`config.mk`:
```
export PLATFORM = asap7
export DESIGN_NAME = first_unit_flat
export DESIGN_NICKNAME = d
export VERILOG_FILES = /design/src/rtl/first_pkg.sv /design/src/rtl/first_if.sv /design/src/rtl/first_cnt.sv /design/src/rtl/first_unit.sv /design/src/flat_wrapper.sv
export SDC_FILE = /design/constraint.sdc
export NUM_CORES = 1
export LEC_CHECK = 0
export BUFFER_PORTS_ARGS = -buffer_cell BUFx2_ASAP7_75t_R
export CORE_AREA = 0.8 0.8 4.9 5.1
export CORNER = BC
export CTS_CLUSTER_SIZE = 40
export DETAILED_ROUTE_END_ITERATION = 10
export DIE_AREA = 0 0 5.7 5.9
export MAX_ROUTING_LAYER = M5
export PLACE_DENSITY_LB_ADDON = 0.05
export SYNTH_ARGS = -nofsm -noshare
export SYNTH_HDL_FRONTEND = slang
export SYNTH_SLANG_ARGS = --single-unit
```
`constraint.sdc`:
```
# times in ps, capacitances in fF
create_clock -name clk -period 210 [get_ports clk]
set_input_delay 31.5 -clock clk [delete_from_list [all_inputs] [get_ports clk]]
set_output_delay 31.5 -clock clk [all_outputs]
set_load 2 [all_outputs]
```
`src/rtl/first_pkg.sv`:
```
// Shared constants and helpers for the first_unit tick generator.
package first_pkg;

   localparam int unsigned FIRST_DEFAULT_WIDTH = 4;

   // Default terminal is the all-ones value for the given width (saturates at 32 bits).
   function automatic int unsigned first_default_terminal(input int unsigned width);
      if (width >= 32) return 32'hFFFF_FFFF;
      return (32'd1 << width) - 32'd1;
   endfunction

endpackage

```
`src/rtl/first_if.sv`:
```
// Enable/clear inputs and terminal-count pulse output of the tick generator.
interface first_if;
   logic a;
   logic b;
   logic out;

   modport master (output a, output b, input out);
   modport slave  (input a, input b, output out);
endinterface

```
`src/rtl/first_cnt.sv`:
```
// Enable/clear counter that wraps at TERMINAL; wrap is combinational on the wrapping edge.
module first_cnt
   import first_pkg::*;
#(
   parameter int unsigned WIDTH    = FIRST_DEFAULT_WIDTH,
   parameter int unsigned TERMINAL = first_default_terminal(WIDTH)
) (
   input  logic clk,
   input  logic rst,
   input  logic en,
   input  logic clr,
   output logic wrap
);

   localparam logic [WIDTH-1:0] TERM = WIDTH'(TERMINAL);

   logic [WIDTH-1:0] cnt_q;
   logic [WIDTH-1:0] cnt_d;

   // Clear beats enable; exact-equality compare keeps cnt within 0..TERMINAL.
   always_comb begin
      cnt_d = cnt_q;
      wrap  = 1'b0;
      if (clr) begin
         cnt_d = '0;
      end else if (en) begin
         if (cnt_q == TERM) begin
            cnt_d = '0;
            wrap  = 1'b1;
         end else begin
            cnt_d = cnt_q + WIDTH'(1);
         end
      end
   end

   always_ff @(posedge clk or posedge rst) begin
      if (rst) cnt_q <= '0;
      else     cnt_q <= cnt_d;
   end

endmodule

```
`src/rtl/first_unit.sv`:
```
// Periodic tick generator: counts enabled cycles and emits a registered one-cycle pulse on wrap.
module first_unit
   import first_pkg::*;
#(
   parameter int unsigned WIDTH    = FIRST_DEFAULT_WIDTH,
   parameter int unsigned TERMINAL = first_default_terminal(WIDTH)
) (
   input logic    clk,
   input logic    rst,
   first_if.slave bus
);

   logic wrap;
   logic out_q;
   logic out_d;

   first_cnt #(
      .WIDTH    (WIDTH),
      .TERMINAL (TERMINAL)
   ) u_cnt (
      .clk  (clk),
      .rst  (rst),
      .en   (bus.a),
      .clr  (bus.b),
      .wrap (wrap)
   );

   always_comb begin
      out_d = wrap;
   end

   // out comes straight from this flop, so a/b never reach it combinationally.
   always_ff @(posedge clk or posedge rst) begin
      if (rst) out_q <= 1'b0;
      else     out_q <= out_d;
   end

   assign bus.out = out_q;

endmodule

```
`src/flat_wrapper.sv`:
```
// flat-port wrapper written by rule: the top's interface ports become plain ports
module first_unit_flat import first_pkg::*;
#(
   parameter int unsigned WIDTH    = FIRST_DEFAULT_WIDTH,
   parameter int unsigned TERMINAL = first_default_terminal(WIDTH)
)
  (clk, rst, bus_a, bus_b, bus_out);
  first_if bus_i ();
  input logic clk;
  input logic rst;
  input wire logic [$bits(bus_i.a)-1:0] bus_a;
  input wire logic [$bits(bus_i.b)-1:0] bus_b;
  output wire logic [$bits(bus_i.out)-1:0] bus_out;
  assign bus_i.a = bus_a;
  assign bus_i.b = bus_b;
  assign bus_out = bus_i.out;
  first_unit #(.WIDTH(WIDTH), .TERMINAL(TERMINAL)) u_core (.clk(clk), .rst(rst), .bus(bus_i));
endmodule
```
==> out/metrics.yaml, run 1 <==
floorplanning:
  io_pins: 5
  row_count: 15
  chipWidth_um: 5.70
  dieArea_sq_um: 33.6
  core_sq_um: 16.4
  initial_core_util_pct: 21.6
  die_h_um: 5.90
global_route:
  grt_pass1_wl_um: 99
  grt_overflow: 0
  grt_pass1_vias: 234
  grt_max_degree: 7
  track_usage_pct: 3.28
place:
  post-place-cells: 61
  port_buffers: 4
  dp_hpwl_um: 43.9
  gp_congestion: 0.466
clock_tree:
  cts_buffers: 3
  post-cts-setup-buffers: 0
  cts_tree: "done"
  postCtsHoldBufs: 0
  cts_resized: 0
  insertion_delay_ps: 26
  cts_buffer_depth: 2
  worst_setup_hold_path_clk_slew_ps: 9
  cts_root_buffer: "BUFx2"
  clock_sinks: 5
  htreeDepth: 1
sta:
  maxSlewHeadroom_pct: 87.4
  hold_viol: 0
  min_period_over_period_pct: 60.6
  final-setup-viol-count: 0
  worst_slew_pin_slew_ps: 40.3
  finalClockSkew_ps: 0.865
  rsz0062_at_grt: "no"
  max_freq_ghz: 7.86
  maxSlewViolCount: 0
  finalCriticalPeriod_ps: 127
  setup_tns_ps: 0
worst_setup_path:
  critical_path.startpoint_type: "flop"
  ff2ff_path_depth: 3
  critical_path_class: "reg2reg"
  end_kind: "flop"
  cp.required_ps: 222
  path_cells: "NOR2x2 -> AND5x1 -> AO21x2"
  slowest_delay_ps: 54
  slowest_stage: "DFFASRHQNx1"
  cp.arrival_ps: 140
  crit_fanout: 4
final_layout:
  diodes: 0
  syn_to_final_growth_pct: 46.1
  drive_above_1_share_pct: 42.9
  final_nets: 40
  fin_cells: 65
flow_run:
  maxCapViolCount: 0
logic_synthesis:
  syn_avg_cell_area_sq_um: 0.154
  synthTopCellsByArea: "DFFASRHQNx1 53%, AOI211x1 4.9%, INVx1 4.9%"
  synth_cell_types: 16
  synth_seq_cells: 5
  synthCells: 23
  yosys-top-cells-count: "5 x DFFASRHQNx1, 4 x INVx1"
  yosysMostFrequentCell: "DFFASRHQNx1"
  seq_area_frac_synth_pct: 53.5
  synth_top_area_share_pct: 53.5
  async_flop_share_pct: 100
  yosysWarnings: 1
  netlist_area_sq_um: 3.54
  ys.flop_type: "DFFASRHQNx1"
  synth_top_area_cell: "DFFASRHQNx1"
detailed_routing:
  drt_iter0_drc: 0
  dr_total_vias: 236
  avgViaCountPerCell: 3.63
  dr.pass1.iters: 1
  drtAntennaViolNets: 0
  wl_per_cell_um: 0.831
  wirelength_um: 54
  drc: 0
pwr:
  power.density_mw_per_mm2: 14400
  peakVddDrop_uv: 1550
  leakage_nw: 1.88
outcome:
  status: "finished, final reports clean"
worst_hold_path:
  hold_class: "in2async"
==> placed cells by master, fill, tap and decap left out <==
cell type    n
BUFx2        8
AND3x1       1
OR4x1        1
OA21x2       1
AND5x1       1
INVx2        1
AO21x1       1
TIEHIx1      5
DFFASRHQNx1  5
AND2x2       1
INVx1        4
AND4x2       1
AOI211x1     1
XNOR2x2      1
NOR2x1       1
AO21x2       1
NOR2x2       1
==> registers in the layout, indices dropped and copies added, names as in the netlist <==
name / cells
u_core.bus.out: 1
u_core.u_cnt.cnt_q: 4
==> layout make-up <==
type	instances	area, sq um
well taps	30	0.875
tie cells	5	0.219
clock buffers	4	0.292
fillers	89	11.2
flip-flops and latches	5	1.90
multi-input cells	12	1.37
repair buffers	4	0.292
inverters	5	0.233
==> stage by stage <==
stage / setup WS, ps / power [mW] / utilization (%) / instance area [sq um] / hold slack [ps]
global route: 79.2 / 0.0778 / 31.6 / 5.18 / 8.87
finish: 82.8 / 0.0747 / 31.6 / 5.18 / 8.58
detailed placement: 83.9 / 0.0357 / 29.8 / 4.88 / 40.5
global placement: 84.1 / 0.0357 / 29.8 / 4.88 / 40.4
CTS: 82.5 / 0.0756 / 31.6 / 5.18 / 9.03
floorplan: 88.1 / 0.0328 / - / 3.72 / 26.1
==> worst max-delay path, delay by kind of cell, from the launching register on <==
family,cells,cell delay [ps]
simple gates,2,46
flops,1,54
compound gates,1,13
==> per-layer routing <==
metal | global-route usage [%] | vias up | part of all wire (%) | wire (um)
M7 | - | - | 0 | 0
M6 | - | 0 | 0 | 0
M4 | 1.48 | 8 | 5.6 | 3
M3 | 3.65 | 11 | 44 | 24
M1 | - | 94 | - | -
M5 | 2.76 | 0 | 7.4 | 4
M2 | 4.89 | 123 | 41 | 22
==> where the power goes <==
part	total (mW)	switching [mW]	internal, mW
clock	0.0395	0.0146	0.0249
sequential	0.0256	0.00216	0.0234
combinational	0.00960	0.00480	0.00480
==> cell families (layout without fill, tap and decap cells) <==
group           count (synthesis)  after routing  share of synthesized area (%)
compound gates                  4              4                           13.2
xor+xnor                        1              1                           4.53
buf+inv                         5             13                           6.58
flops                           5              5                           53.5
other cells                     1              5                           1.23
simple gates                    7              7                           21.0
==> path summary, 6_finish.rpt <==
path / start / end / slack (ps)
max in group asynchronous: rst / u_core.u_cnt.cnt_q[0] / 191
worst min-delay path: rst / u_core.u_cnt.cnt_q[3] / 9
min in group clk: bus_b / u_core.u_cnt.cnt_q[1] / 14
worst min register to register: u_core.u_cnt.cnt_q[2] / u_core.bus.out / 51
worst max-delay path: u_core.u_cnt.cnt_q[0] / u_core.u_cnt.cnt_q[3] / 83
worst max register to register: u_core.u_cnt.cnt_q[0] / u_core.u_cnt.cnt_q[3] / 83
Note: power is estimated with default switching activity, not from simulation.
==> run 2, diff against run 1 <==
Clock period 210 ps to 100 ps, I/O delays scaled along.
==> out/metrics.yaml, run 2 (synthesis results as in run 1) <==
final_layout:
  regMostFlops: "u_core.u_cnt.cnt_q"
  layout_common_cells: "8 x BUFx2, 5 x BUFx3, 5 x DFFASRHQNx1, 5 x TIEHIx1, 4 x INVx1"
  drive_above_1_share_pct: 50.0
  layout_commonest_cell: "BUFx2"
  diodes: 0
  syn_to_final_growth_pct: 58.4
  final_nets: 45
  largest_reg_flops: 4
global_route:
  grt_pass1_vias: 255
  grt_pass1_wl_um: 102
  grt_overflow: 0
  grt_max_degree: 7
  track_usage_pct: 3.48
clock_tree:
  clock_sinks: 5
  cts_tree: "done"
  cts_buffer_depth: 2
  worst_setup_hold_path_clk_slew_ps: 10
  cts_buffers: 3
  insertion_delay_ps: 26
  htreeDepth: 1
  cts_root_buffer: "BUFx2"
floorplanning:
  chipWidth_um: 5.70
  row_count: 15
  io_pins: 5
  core_sq_um: 16.4
  die_h_um: 5.90
  initial_core_util_pct: 21.6
  dieArea_sq_um: 33.6
pwr:
  peakVddDrop_uv: 3520
  switching_share_pct: 29.2
  power.density_mw_per_mm2: 29400
  leakage_nw: 2.34
  p_int_mw: 0.117
  switching_power_mw: 0.0481
  pwr-share-comb_pct: 17.1
  clkPwrFrac_pct: 51.1
  seqPwrFrac_pct: 31.8
sta:
  maxSlewHeadroom_pct: 90.3
  whs_ps: 3.63
  min_period_over_period_pct: 119
  final-setup-viol-count: 5
  max_freq_ghz: 8.39
  setup_ws_ps: -19.2
  worst_slew_pin_slew_ps: 31.1
  rsz0062_at_grt: "yes"
  maxSlewViolCount: 0
  finalCriticalPeriod_ps: 119
  finalClockSkew_ps: 1.41
  hold_viol: 0
outcome:
  status: "finished with violations"
  violations: "setup timing"
worst_setup_path:
  end_kind: "flop"
  crit_fanout: 2
  cp.arrival_ps: 141
  critical_path.startpoint_type: "flop"
  cp.required_ps: 122
  critical_path_class: "reg2reg"
detailed_routing:
  dr_total_vias: 272
  wl_per_cell_um: 0.829
  dr.pass1.iters: 1
  drt_iter0_drc: 0
  drtAntennaViolNets: 0
  avgViaCountPerCell: 3.89
  wirelength_um: 58
  drc: 0
place:
  port_buffers: 4
  dp_hpwl_um: 46.3
  gp_congestion: 0.472
  place_ws_ps: -18.8
worst_hold_path:
  hold_class: "in2async"
flow_run:
  maxCapViolCount: 0
[run 2: cell types whose count changed in the layout (fill, tap and decap cells not counted)]
cell   previous run  this run
BUFx3             0         5
[run 2: power by group through the flow]
stage / Sequential (mW) / Clock (mW) / Combinational, mW
finish: 0.0525 / 0.0844 / 0.0282
global route: 0.0527 / 0.0913 / 0.0298
CTS: 0.0525 / 0.0857 / 0.0276
detailed placement: 0.0534 / 0 / 0.0266
global placement: 0.0533 / 0 / 0.0269
floorplan: 0.0542 / 0 / 0.0145
[run 2: worst paths after layout]
path / depth (start not counted) / end / startpoint / slack (ps)
setup / recovery: 3 / u_core.u_cnt.cnt_q[3] / u_core.u_cnt.cnt_q[1] / -19
hold / removal: 3 / u_core.u_cnt.cnt_q[1] / rst / 4
setup reg to reg: 3 / u_core.u_cnt.cnt_q[3] / u_core.u_cnt.cnt_q[1] / -19
hold reg to reg: 2 / u_core.bus.out / u_core.u_cnt.cnt_q[2] / 53
max in group asynchronous: 3 / u_core.u_cnt.cnt_q[3] / rst / 85
min in group clk: 2 / u_core.u_cnt.cnt_q[1] / bus_a / 6
[run 2: timing repair]
action	CTS	global route
hold buffers	1	0
setup endpoints to repair	6	6
pin swaps	3	2
endpoints found under the hold margin	5	0
gates resized for setup	1	0
setup buffers	0	1
[run 2: cell type report]
class,instances,area [sq um]
fill,97,10.8
multi-input combinational,12,1.37
clock buffer,4,0.292
tap,30,0.875
sequential,5,1.90
tie,5,0.219
inverter,5,0.233
timing repair buffer,9,0.729
[run 2: stage by stage]
stage,util (%),setup TNS [ps],total power [mW],cell area (sq um),std cells
floorplan,-,-38.8,0.0686,3.72,27
global placement,31.4,-55.0,0.0802,5.15,64
detailed placement,31.4,-55.2,0.0800,5.15,64
CTS,33.7,-60.5,0.166,5.53,69
global route,34.2,-78.0,0.174,5.61,70
finish,34.2,-60.1,0.165,5.61,70
[run 2: routing by layer]
| metal | track usage, % | vias up | wire length, um |
|---|---|---|---|
| M3 | 4.73 | 17 | 28 |
| M5 | 2.23 | 0 | 3 |
| M7 | - | - | 0 |
| M1 | - | 104 | - |
| M4 | 1.48 | 8 | 5 |
| M6 | - | 0 | 0 |
| M2 | 4.89 | 143 | 21 |
[run 2: critical path: stages (launching register included)]
cell,delay [ps]
DFFASRHQNx1,49
BUFx3,19
OR4x1,27
AO21x2,19
==> run 3, diff against run 2 <==
Clock period 100 ps to 140 ps, I/O delays scaled along.
==> out/metrics.yaml, run 3 (synthesis results as in run 1) <==
flow_run:
  maxCapViolCount: 0
floorplanning:
  die_h_um: 5.90
  row_count: 15
  io_pins: 5
  initial_core_util_pct: 21.6
  core_sq_um: 16.4
  chipWidth_um: 5.70
  dieArea_sq_um: 33.6
global_route:
  grt_pass1_vias: 222
  grt_overflow: 0
  track_usage_pct: 3.48
  grt_max_degree: 7
  grt_pass1_wl_um: 102
final_layout:
  seq_area_sq_um: 1.90
  fillCellCount: 92
  syn_to_final_growth_pct: 48.1
  regMostFlops: "u_core.u_cnt.cnt_q"
  final_nets: 41
  multi_input_area_sq_um: 1.37
  diodes: 0
  layout_commonest_cell: "BUFx2"
  layout_common_cells: "9 x BUFx2, 5 x DFFASRHQNx1, 5 x TIEHIx1, 4 x INVx1"
  largest_reg_flops: 4
  fin_cells: 66
  utilization_pct: 32.0
  drive_above_1_share_pct: 44.4
worst_setup_path:
  startpoint: "u_core.u_cnt.cnt_q[0]"
  path_cells: "NOR2x2 -> AND5x1 -> AO21x2"
  worstPathBufferInverterCount: 0
  cp.required_ps: 153
  cp_top_family: "flip-flops"
  slowest_delay_ps: 54
  reg2reg_slack_ps: 14
  cp.arrival_ps: 139
  r2r-start: "u_core.u_cnt.cnt_q[0]"
  critical_path_class: "reg2reg"
  critical_path.startpoint_type: "flop"
  crit_fanout: 4
  slowest_stage: "DFFASRHQNx1"
  end_kind: "flop"
place:
  gp_congestion: 0.468
  port_buffers: 4
  dp_hpwl_um: 45.7
  post-place-cells: 61
  place_ws_ps: 14.7
sta:
  min_period_over_period_pct: 90.2
  worst_slew_pin_slew_ps: 39.0
  setup_ws_ps: 13.7
  maxSlewHeadroom_pct: 87.8
  hold_viol: 0
  finalCriticalPeriod_ps: 126
  setup_tns_ps: 0
  final-setup-viol-count: 0
  rsz0062_at_grt: "no"
  maxSlewViolCount: 0
  max_freq_ghz: 7.92
  finalClockSkew_ps: 1.23
pwr:
  power.density_mw_per_mm2: 21600
  peakVddDrop_uv: 3080
  leakage_nw: 1.92
clock_tree:
  htreeDepth: 1
  cts_buffers: 3
  insertion_delay_ps: 26
  cts_root_buffer: "BUFx2"
  cts_buffer_depth: 2
  worst_setup_hold_path_clk_slew_ps: 9
  clock_sinks: 5
  cts_resized: 0
  cts_tree: "done"
worst_hold_path:
  holdCritStartpoint: "bus_b"
  hold_class: "in2reg"
detailed_routing:
  drc: 0
  dr.pass1.iters: 2
  dr_total_vias: 248
  drt_iter0_drc: 1
  wirelength_um: 58
  drtAntennaViolNets: 0
  avgViaCountPerCell: 3.76
  wl_per_cell_um: 0.879
outcome:
  status: "finished, final reports clean"
run 3: through the flow:
step | hold slack, ps | area, sq um | power [mW]
2_1_floorplan | 15.6 | 3.72 | 0.0491
3_3_place_gp | 29.8 | 4.88 | 0.0536
3_5_place_dp | 29.7 | 4.88 | 0.0536
4_1_cts | 2.33 | 5.25 | 0.115
5_1_grt | 2.17 | 5.25 | 0.119
6_report | 2.37 | 5.25 | 0.113
run 3: layout make-up:
class                   count  share of cell area [%]
flip-flops and latches      5                    36.1
multi-input cells          12                    26.1
well taps                  30                    16.7
repair buffers              5                    6.94
clock buffers               4                    5.56
inverters                   5                    4.44
tie cells                   5                    4.17
run 3: what timing repair did:
| item | in CTS | in global routing |
|---|---|---|
| hold buffers | 1 | 0 |
| setup buffers | 0 | 0 |
| endpoints found under the hold margin | 5 | 0 |
run 3: routing by layer:
metal / global-route usage [%] / up-vias / wire, um
M1: - / 96 / -
M2: 5.66 / 135 / 24
M3: 3.75 / 10 / 25
M4: 1.97 / 7 / 4
M5: 2.10 / 0 / 3
M6: - / 0 / 0
M7: - / - / 0
run 3: worst paths after layout:
kind                                         end  cells past startpoint
setup / recovery           u_core.u_cnt.cnt_q[3]                      3
hold / removal             u_core.u_cnt.cnt_q[1]                      2
setup reg to reg           u_core.u_cnt.cnt_q[3]                      3
hold reg to reg                   u_core.bus.out                      2
max in group asynchronous  u_core.u_cnt.cnt_q[0]                      3
min in group asynchronous  u_core.u_cnt.cnt_q[1]                      3
run 3: power by group:
group | leakage (nW) | internal [mW] | switching (mW) | total, mW
registers | 0.513 | 0.0352 | 0.00321 | 0.0384
clock network | 0.174 | 0.0374 | 0.0224 | 0.0599
logic | 1.24 | 0.00766 | 0.00738 | 0.0150
